`src/rtl/muntjac_pkg.sv`:
```
// Shared types for the muntjac front end; the RAS consumes the BTB branch classification.
package muntjac_pkg;

  typedef enum logic [2:0] {
    BRANCH_NONE    = 3'd0,
    BRANCH_JUMP    = 3'd1,
    BRANCH_CALL    = 3'd2,
    BRANCH_RET     = 3'd3,
    BRANCH_YIELD   = 3'd4,
    BRANCH_UNTAKEN = 3'd5
  } branch_type_e;

endpackage

```
`src/rtl/muntjac_ras.sv`:
```
// Return address stack with a speculative top (fetch predictions) and a committed
// top (retirement) that the speculative view is restored to on a pipeline flush.
module muntjac_ras
  import muntjac_pkg::*;
#(
  parameter int unsigned AddrLen = 64,
  parameter int unsigned Depth   = 8
) (
  input  logic               clk_i,
  input  logic               rst_ni,
  input  logic               pred_valid_i,
  input  branch_type_e       pred_branch_type_i,
  input  logic [AddrLen-1:0] pred_pc_i,
  input  logic               pred_compressed_i,
  output logic               ret_valid_o,
  output logic [AddrLen-1:0] ret_addr_o,
  input  logic               commit_valid_i,
  input  branch_type_e       commit_branch_type_i,
  input  logic               redirect_i
);

  localparam int unsigned PtrW = $clog2(Depth);
  localparam int unsigned CntW = $clog2(Depth + 1);

  typedef struct packed {
    logic [PtrW-1:0] ptr;
    logic [CntW-1:0] cnt;
  } stk_t;

  // Pointer/count arithmetic shared by the speculative and committed tops.
  function automatic stk_t stk_update(input logic [PtrW-1:0] ptr,
                                      input logic [CntW-1:0] cnt,
                                      input branch_type_e    btype);
    stk_t r;
    r.ptr = ptr;
    r.cnt = cnt;
    unique case (btype)
      BRANCH_CALL: begin
        r.ptr = PtrW'(ptr + 1'b1);
        if (cnt != CntW'(Depth)) r.cnt = CntW'(cnt + 1'b1);
      end
      BRANCH_RET: begin
        if (cnt != '0) begin
          r.ptr = PtrW'(ptr - 1'b1);
          r.cnt = CntW'(cnt - 1'b1);
        end
      end
      BRANCH_YIELD: begin
        if (cnt == '0) r.cnt = CntW'(1);
      end
      default: ;
    endcase
    return r;
  endfunction

  logic [AddrLen-1:0] entries [Depth];
  logic [PtrW-1:0]    spec_ptr, com_ptr;
  logic [CntW-1:0]    spec_cnt, com_cnt;

  stk_t               spec_nxt, com_nxt;
  logic [AddrLen-1:0] link;
  logic               wr_en;
  logic [PtrW-1:0]    wr_idx;

  always_comb begin
    link     = pred_compressed_i ? AddrLen'(pred_pc_i + AddrLen'(2))
                                 : AddrLen'(pred_pc_i + AddrLen'(4));
    com_nxt  = '{ptr: com_ptr, cnt: com_cnt};
    spec_nxt = '{ptr: spec_ptr, cnt: spec_cnt};
    wr_en    = 1'b0;
    wr_idx   = spec_ptr;

    if (commit_valid_i) com_nxt = stk_update(com_ptr, com_cnt, commit_branch_type_i);

    // A flush takes the committed view including this cycle's retirement.
    if (redirect_i) begin
      spec_nxt = com_nxt;
    end else if (pred_valid_i) begin
      spec_nxt = stk_update(spec_ptr, spec_cnt, pred_branch_type_i);
      if (pred_branch_type_i == BRANCH_CALL) begin
        wr_en  = 1'b1;
        wr_idx = PtrW'(spec_ptr + 1'b1);
      end else if (pred_branch_type_i == BRANCH_YIELD) begin
        wr_en  = 1'b1;
      end
    end
  end

  always_ff @(posedge clk_i or negedge rst_ni) begin
    if (!rst_ni) begin
      spec_ptr <= '0;
      spec_cnt <= '0;
      com_ptr  <= '0;
      com_cnt  <= '0;
    end else begin
      spec_ptr <= spec_nxt.ptr;
      spec_cnt <= spec_nxt.cnt;
      com_ptr  <= com_nxt.ptr;
      com_cnt  <= com_nxt.cnt;
    end
  end

  always_ff @(posedge clk_i or negedge rst_ni) begin
    if (!rst_ni) begin
      for (int i = 0; i < int'(Depth); i++) entries[i] <= '0;
    end else if (wr_en) begin
      entries[wr_idx] <= link;
    end
  end

  assign ret_valid_o = (spec_cnt != '0);
  assign ret_addr_o  = entries[spec_ptr];

endmodule

```
`config.mk`:
```
export PLATFORM = asap7
export DESIGN_NAME = muntjac_ras
export DESIGN_NICKNAME = d
export VERILOG_FILES = /design/src/rtl/muntjac_pkg.sv /design/src/rtl/muntjac_ras.sv
export SDC_FILE = /design/constraint.sdc
export NUM_CORES = 1
export LEC_CHECK = 0
export BUFFER_PORTS_ARGS = -buffer_cell BUFx2_ASAP7_75t_R
export CAP_MARGIN = 10
export CORE_MARGIN = 2
export CORE_UTILIZATION = 45
export CORNER = TC
export CTS_BUF_LIST = BUFx8_ASAP7_75t_R
export DETAILED_ROUTE_END_ITERATION = 16
export PLACE_DENSITY = 0.67
export SYNTH_ARGS = -nofsm -noshare
export SYNTH_HDL_FRONTEND = slang
export SYNTH_SLANG_ARGS = --single-unit
```
`constraint.sdc`:
```
# times in ps, capacitances in fF
create_clock -name clk_i -period 440 [get_ports clk_i]
set_input_delay 88 -clock clk_i [delete_from_list [all_inputs] [get_ports clk_i]]
set_output_delay 88 -clock clk_i [all_outputs]
set_load 1 [all_outputs]
```
==> impl_results.md, run 1 <==
- Clock transition at path regs: approximately 15 ps
- Tmin final: between 400 and 500 ps
- Final Hold Vio Count: 0
- Initial Util: a little under half
- Area growth syn-to-layout: 15.2%
- # hold bufs at CTS: 0
- Wire length on M3: roughly 5400 µm
- Setup_tns: -2244 ps
- Slowest CP cell: OA211x2
- Synthesized area per cell: 0.143 µm²
- Top post-synthesis cells by area: DFFASRHQNx1 47%, NAND2x1 15%, OA21x2 14%
- Launching point of the worst reg2reg path: spec_ptr[0]
- DRC errors left: 0
- Hold crit path type: in2async
- Die area: 1210 µm²
- # IOs: 141
- Slew margin rel.: 40.6%
- Net Switching: 2530 µW
- Share of the synthesized area in the top cell type: approximately 47%
- Crit path DAT: approximately 400 ps
- Sequential cell area: 199 µm²
- Area of the multi-input gates: approximately 200 µm²
- Distinct cells, synth: 38
- GRT Total Usage: around 10%
- DP HPWL: roughly 6300 µm
- Worst path top cell family by delay: compound AO/OA/AOI/OAI gates
- ANT cells: 0
- Fmax: slightly above 2000 MHz
- Largest net degree at the start of global routing: between 100 and 150
- Sequential share of power: 38.8%
- ANT nets after route: 0
- Wire per inst: 2.80 µm
- Die H: 34.8 µm
- Crit path max fanout: 64
- CP dominant cell by count: BUFx3
- Max VDD drop: 4.76 mV
- Via/cell ratio: just under 8
- Post-synth ARST share: between 90% and 100%
- Core box area: roughly 940 µm²
- Fillcell total: roughly 4900
- Global route hottest layer: M2
- IO buf count: between 100 and 150
- Crit path launch type: register
- Sw Share: ~33%
- Pwr Density: between 15000 and 20000 nW/µm²
- WS Path Type: reg2out
- Final worst slack: -47.6 ps
- Remaining global-route overflow: 0
- Detailed-route via count: a little over 30000
- Post-synthesis sequential area ratio: approximately 47%
- Worst reg2reg setup slack: -33 ps
- Final non-filler cell total: 3939
- GRT M3 Usage: around a fifth
- Top-count cell post-synth: NAND2x1
- Fin nets: between 3000 and 4000
- Failing checks: negative setup slack
- GPL Wtd Cong: between 0.5 and 0.6
- P_leak: a little under 0.4 µW
- CTS H-tree depth: 3
- Delay of the slowest critical-path stage: between 70 and 80 ps
- CTS Sinks: roughly 530
- CTS root buf: BUFx8
- Comb pwr share: a little under half
- Initial drt markers: between 700 and 800
- Yosys reg bits: about 530
- Num CTS Buffers: between 60 and 70
- Critical-path cell list: BUFx3 > BUFx24 > OA211x2 > OR3x1 > OA21x2 > BUFx3
- Skew final: between 8 and 9 ps
- WP buf/inv: 3
- Top cell type by total area after synthesis: DFFASRHQNx1
- Actual slew at the worst max-slew pin: 190 ps
- Number of synthesis warnings: 1
- P_int: 5200 µW
- Tot Pwr: ~7700 µW
- DRT M2 WL: approximately 4000 µm
- Main synth FF type: DFFASRHQNx1
- M4 WL: 1430 µm
- Outcome: finished, violations left
- Die width: between 30 and 40 µm
- Max cap viols: 0
- Reg2reg end: entries[165]
- Post-Route WL: about 11000 µm
- Vias in the first global route: roughly 26000
- Power share of the clock group: 14.7%
- Fin crit share: 111%
- RSZ-0062 raised after global routing: yes
- Share of cells above drive strength 1: 36.1%
- First-pass GRT wire length: 15400 µm
- Slew Viols, Final: 0
- Mapped Cells: roughly 3000
- M2 usage: 23.9%
- Setup Viol. Count Final: between 100 and 150
- Post-Place Cells: 3771
- CTS tree: built
- FF-to-FF path depth: 11
- Required time of the critical path: 352 ps
- Synth cell count leaders: 724 x NAND2x1, 580 x OA21x2, 526 x DFFASRHQNx1, 211 x INVx1, 197 x OA211x2
- Mapped cell area: between 400 and 500 µm²
- Worst setup EP type: output port
- M4 Usage GRT: approximately 2.8%
- Rows: 113
- Clk Latency, worst-skew pair: ~93 ps
- Pre-Repair DR Iteration Count: 4
- Clock tree buffer depth: 3
## routing by layer
metal	part of all wire [%]	up-vias
M1	-	10700
M2	35	17900
M3	49	2165
M4	13	234
M5	2.6	6
M6	0.036	0
M7	0	-
## layout by cell type, fill, tap and decap left out, types with 15 or more instances in the layout
cell type,synthesis,layout
AND3x1,40,40
DFFASRHQNx1,526,526
NAND2x2,0,18
AO21x1,75,72
OR3x1,77,75
XNOR2x2,18,18
OAI21x1,66,66
BUFx2,191,112
TIEHIx1,1,526
OA21x2,580,580
BUFx16f,0,15
OR2x2,67,67
BUFx6f,1,20
XOR2x2,54,54
NAND2x1,724,706
INVx1,211,233
OA211x2,197,197
BUFx3,29,60
BUFx8,0,81
AND4x1,52,52
AND2x2,16,16
BUFx12f,0,27
## repair_timing
action / CTS / global route
pin swaps: 7 / 16
hold endpoints to repair: 0 / 0
gates resized for setup: 64 / 99
setup buffers: 6 / 20
endpoints found under the setup margin: 64 / 220
gates cloned: 8 / 25
## sequential cells by signal, indices dropped and copies added, names as in the netlist
signal,count
entries,512
com_cnt,4
spec_cnt,4
com_ptr,3
spec_ptr,3
## cells by family after synthesis
family / synth area share [%]
AND/OR/NAND/NOR: 21.3
AO/OA/AOI/OAI: 23.1
flip-flops: 46.6
buffers and inverters: 6.20
XOR/XNOR: 2.70
adder cells (fa/ha/maj): 0.0478
other: 0.0102
## power groups by stage
| stage | Combinational (µW) | Clock, µW | Sequential, µW |
|---|---|---|---|
| after detailed placement | 3230 | 0 | 3030 |
| after CTS | 3380 | 1140 | 3000 |
| final | 3600 | 1130 | 3000 |
| after global placement | 3210 | 0 | 3030 |
| after floorplan | 2780 | 0 | 2970 |
| after global routing | 3760 | 1190 | 3040 |
## per-stage QoR
step	cell area (µm²)	util, %	worst slack [ps]	hold slack (ps)
detailed placement	462	49.2	12.8	69.5
finish	492	52.5	-47.6	5.05
CTS	481	51.3	-22.5	6.64
global route	492	52.5	-58.5	-0.202
floorplan	450	-	78.1	66.8
global placement	462	49.2	13.4	69.6
## how the worst max path moves through the flow
| stage | from | endpoint | slack [ps] | depth (start not counted) |
|---|---|---|---|---|
| floorplan | spec_ptr[0] | ret_addr_o[18] | 78 | 7 |
| CTS | spec_ptr[0] | ret_addr_o[27] | -23 | 7 |
| finish | spec_ptr[1] | ret_addr_o[40] | -48 | 6 |
| global route | spec_ptr[1] | ret_addr_o[39] | -59 | 6 |
| detailed placement | pred_pc_i[5] | entries[115] | 13 | 7 |
| global placement | pred_pc_i[5] | entries[115] | 13 | 7 |
## layout make-up
type,count,share of cell area (%)
multi-input cells,2021,41.1
repair buffers,263,7.02
clock buffers,78,2.77
inverters,211,1.92
clock inverters,31,0.314
well taps,283,1.68
tie cells,526,4.67
flip-flops and latches,526,40.5
No activity file was read; power rests on OpenSTA's default activity.
==> run 2: changes to the inputs <==
--- a/config.mk
+++ b/config.mk
@@ -5,6 +5,7 @@
 export SDC_FILE = /design/constraint.sdc
 export NUM_CORES = 1
 export LEC_CHECK = 0
+export ABC_AREA = 1
 export BUFFER_PORTS_ARGS = -buffer_cell BUFx2_ASAP7_75t_R
 export CAP_MARGIN = 10
 export CORE_MARGIN = 2
@@ -12,7 +13,7 @@
 export CORNER = TC
 export CTS_BUF_LIST = BUFx8_ASAP7_75t_R
 export DETAILED_ROUTE_END_ITERATION = 16
-export PLACE_DENSITY = 0.67
+export PLACE_DENSITY = 0.66
 export SYNTH_ARGS = -nofsm -noshare
 export SYNTH_HDL_FRONTEND = slang
 export SYNTH_SLANG_ARGS = --single-unit
==> impl_results.md, run 2 <==
- Crit path max fanout: 14
- Crit. Startpoint: spec_ptr[0]
- Tmin final: ~450 ps
- Core box area: 971 µm²
- DRC errors left: 0
- Max VDD drop: around 4.7 mV
- Wire per inst: 3.16 µm
- Worst setup path end: ret_addr_o[24]
- WP buf/inv: 3
- Outcome: finished, violations left
- Slew Viols, Final: 0
- FF-to-FF path depth: 11
- Worst reg2reg setup slack: -1 ps
- Final non-filler cell total: 4083
- Hold_ws: between 15 and 20 ps
- P_int: approximately 5100 µW
- CP dominant cell by count: AO21x1
- Number of synthesis warnings: 1
- Via/cell ratio: around 8.4
- Top-count cell post-synth: AO21x1
- Crit path DAT: 364 ps
- Initial Util: between 40% and 50%
- Biggest regs: entries: 512 flops, com_cnt: 4 flops, spec_cnt: 4 flops
- Post-synth ARST share: 100%
- RSZ-0062 raised after global routing: yes
- Yosys reg bits: around 530
- CTS root buf: BUFx8
- Comb pwr share: between 50 and 60%
- Final Hold Vio Count: 0
- Final core occ: between 50% and 60%
- Most frequent cells in the layout: 1069 x AO21x1, 526 x DFFASRHQNx1, 526 x TIEHIx1
- Required time of the critical path: between 300 and 400 ps
- Mapped cell area: 442 µm²
- Pre-Repair DR Iteration Count: 5
- Top cell type by total area after synthesis: DFFASRHQNx1
- CTS tree: built
- Clk Latency, worst-skew pair: approximately 92 ps
- Final worst slack: -11.7 ps
- Synth cell count leaders: 1069 x AO21x1, 526 x DFFASRHQNx1, 462 x OAI21x1, 282 x NAND2x1, 230 x BUFx2
- First-pass GRT wire length: around 18000 µm
- Post-synthesis sequential area ratio: 45.1%
- Delay of the slowest critical-path stage: between 60 and 70 ps
- Fmax: roughly 2200 MHz
- CTS Sinks: approximately 530
- Area growth syn-to-layout: 15.5%
- Worst setup EP type: output port
- Share of cells above drive strength 1: between 10% and 20%
- Synthesized area per cell: between 0.1 and 0.15 µm²
- Sequential share of power: 34.7%
- Max cap viols: 0
- Detailed-route via count: around 34000
- Skew final: around 5.5 ps
- Worst path depth: 7
- Crit path launch type: register
- Tot Pwr: approximately 8000 µW
- Fin crit share: 103%
- Remaining global-route overflow: 0
- Die area: roughly 1200 µm²
- # IOs: between 100 and 150
- Rows: about 120
- Net Switching: roughly 2900 µW
- Clock transition at path regs: about 16 ps
- Mapped Cells: about 3100
- Worst path top cell family by delay: buffers and inverters
- Top post-synthesis cells by area: DFFASRHQNx1 45%, AO21x1 21%, OAI21x1 12%
- Hold crit path type: in2async
- Largest net degree at the start of global routing: 128
- Actual slew at the worst max-slew pin: 302 ps
- Failing checks: negative setup slack
- CTS H-tree depth: 3
- Critical-path cell list: BUFx10 > BUFx4 > AO21x1 > AO21x1 > AO21x1 > NAND2x1 > BUFx2
- Post-Route WL: around 13000 µm
- Slowest CP cell: DFFASRHQNx1
- Commonest non-fill, non-tap cell in the layout: AO21x1
- Die H: about 35 µm
- WS Path Type: reg2out
- Setup Viol. Count Final: between 60 and 70
- Power share of the clock group: between 10 and 15%
- Max reg flops: 512
- P_leak: about 0.36 µW
- ANT nets after route: 0
- Pwr Density: around 16000 nW/µm²
- Main synth FF type: DFFASRHQNx1
- Largest register by flop count: entries
- Sw Share: between 30 and 40%
- GRT Total Usage: 12.0%
- ANT cells: 0
- Vias in the first global route: a little under 30000
- Reg2reg end: entries[293]
- Clock tree buffer depth: 3
- Distinct cells, synth: 31
- Post-Place Cells: slightly below 4000
- Initial drt markers: 936
- Num CTS Buffers: between 60 and 70
- Share of the synthesized area in the top cell type: approximately 45%
- DP HPWL: 7690 µm
- Launching point of the worst reg2reg path: spec_ptr[0]
- Fin nets: about 3800
- IO buf count: 140
- Setup_tns: -368 ps
- GPL Wtd Cong: ~0.6
- Slew margin rel.: between 5 and 6%
- Die width: roughly 35 µm
run 2: worst min-delay path by stage:
stage / startpoint / endpoint / slack [ps] / cells after the start
floorplan: entries[386] / entries[386] / 54 / 1
global placement: entries[386] / entries[386] / 56 / 1
detailed placement: entries[386] / entries[386] / 57 / 1
CTS: rst_ni / entries[128] / 12 / 2
global route: rst_ni / entries[128] / 12 / 2
finish: rst_ni / entries[128] / 18 / 2
run 2: final cells by class:
class	count	area [µm²]
clock buffer	83	14.5
clock inverter	26	1.28
fill	5061	461
inverter	83	4.20
multi-input combinational	2230	219
sequential	526	199
tap	288	8.40
tie	526	23.0
timing repair buffer	318	40.2
timing repair inverter	3	0.350
run 2: kinds of logic after synthesis:
family | Yosys count | share of synthesized area [%]
AO/OA/AOI/OAI | 1620 | 35.6
XOR/XNOR | 64 | 2.32
adder cells (fa/ha/maj) | 1 | 0.0462
buffers and inverters | 341 | 5.32
flip-flops | 526 | 45.1
other | 1 | 0.00990
AND/OR/NAND/NOR | 545 | 11.5
run 2: power groups by stage:
stage | registers (µW) | logic (µW) | clock network, µW
6_report | 2770 | 4030 | 1180
5_1_grt | 2800 | 4210 | 1220
4_1_cts | 2760 | 3900 | 1170
3_5_place_dp | 2800 | 3510 | 0
3_3_place_gp | 2800 | 3490 | 0
2_1_floorplan | 2740 | 2930 | 0
run 2: worst reg2reg max path, stage delays in order, from the launching register on:
cell and delay, ps:
DFFASRHQNx1 65, BUFx10 36, BUFx6f 32, INVx6 18, NAND2x2 20, NAND2x1 18
INVx1 14, AOI21x1 39, NOR2x2 39, BUFx6f 41, AO21x1 87, OAI21x1 9
run 2: layer usage:
| layer | wire [µm] | track usage [%] | vias to the layer above |
|---|---|---|---|
| M7 | 0 | 0 | - |
| M6 | 0 | 0 | 0 |
| M5 | 437 | 2.82 | 2 |
| M4 | 2080 | 4.09 | 232 |
| M3 | 6060 | 23.2 | 3025 |
| M2 | 4350 | 28.8 | 19400 |
| M1 | - | - | 11500 |
run 2: per-stage QoR:
stage | setup WS (ps) | cell area [µm²]
after floorplan | 72.0 | 465
final | -11.7 | 510
after detailed placement | -10.7 | 477
after CTS | -15.1 | 505
after global placement | -5.48 | 477
after global routing | -28.0 | 510
run 2: timing repair:
action / in CTS / in global routing
gates resized for setup: 135 / 54
gates cloned: 40 / 11
endpoints found under the hold margin: 23 / 0
setup buffers: 9 / 16
pin swaps: 8 / 25
hold buffers: 1 / 0
endpoints found under the setup margin: 139 / 181
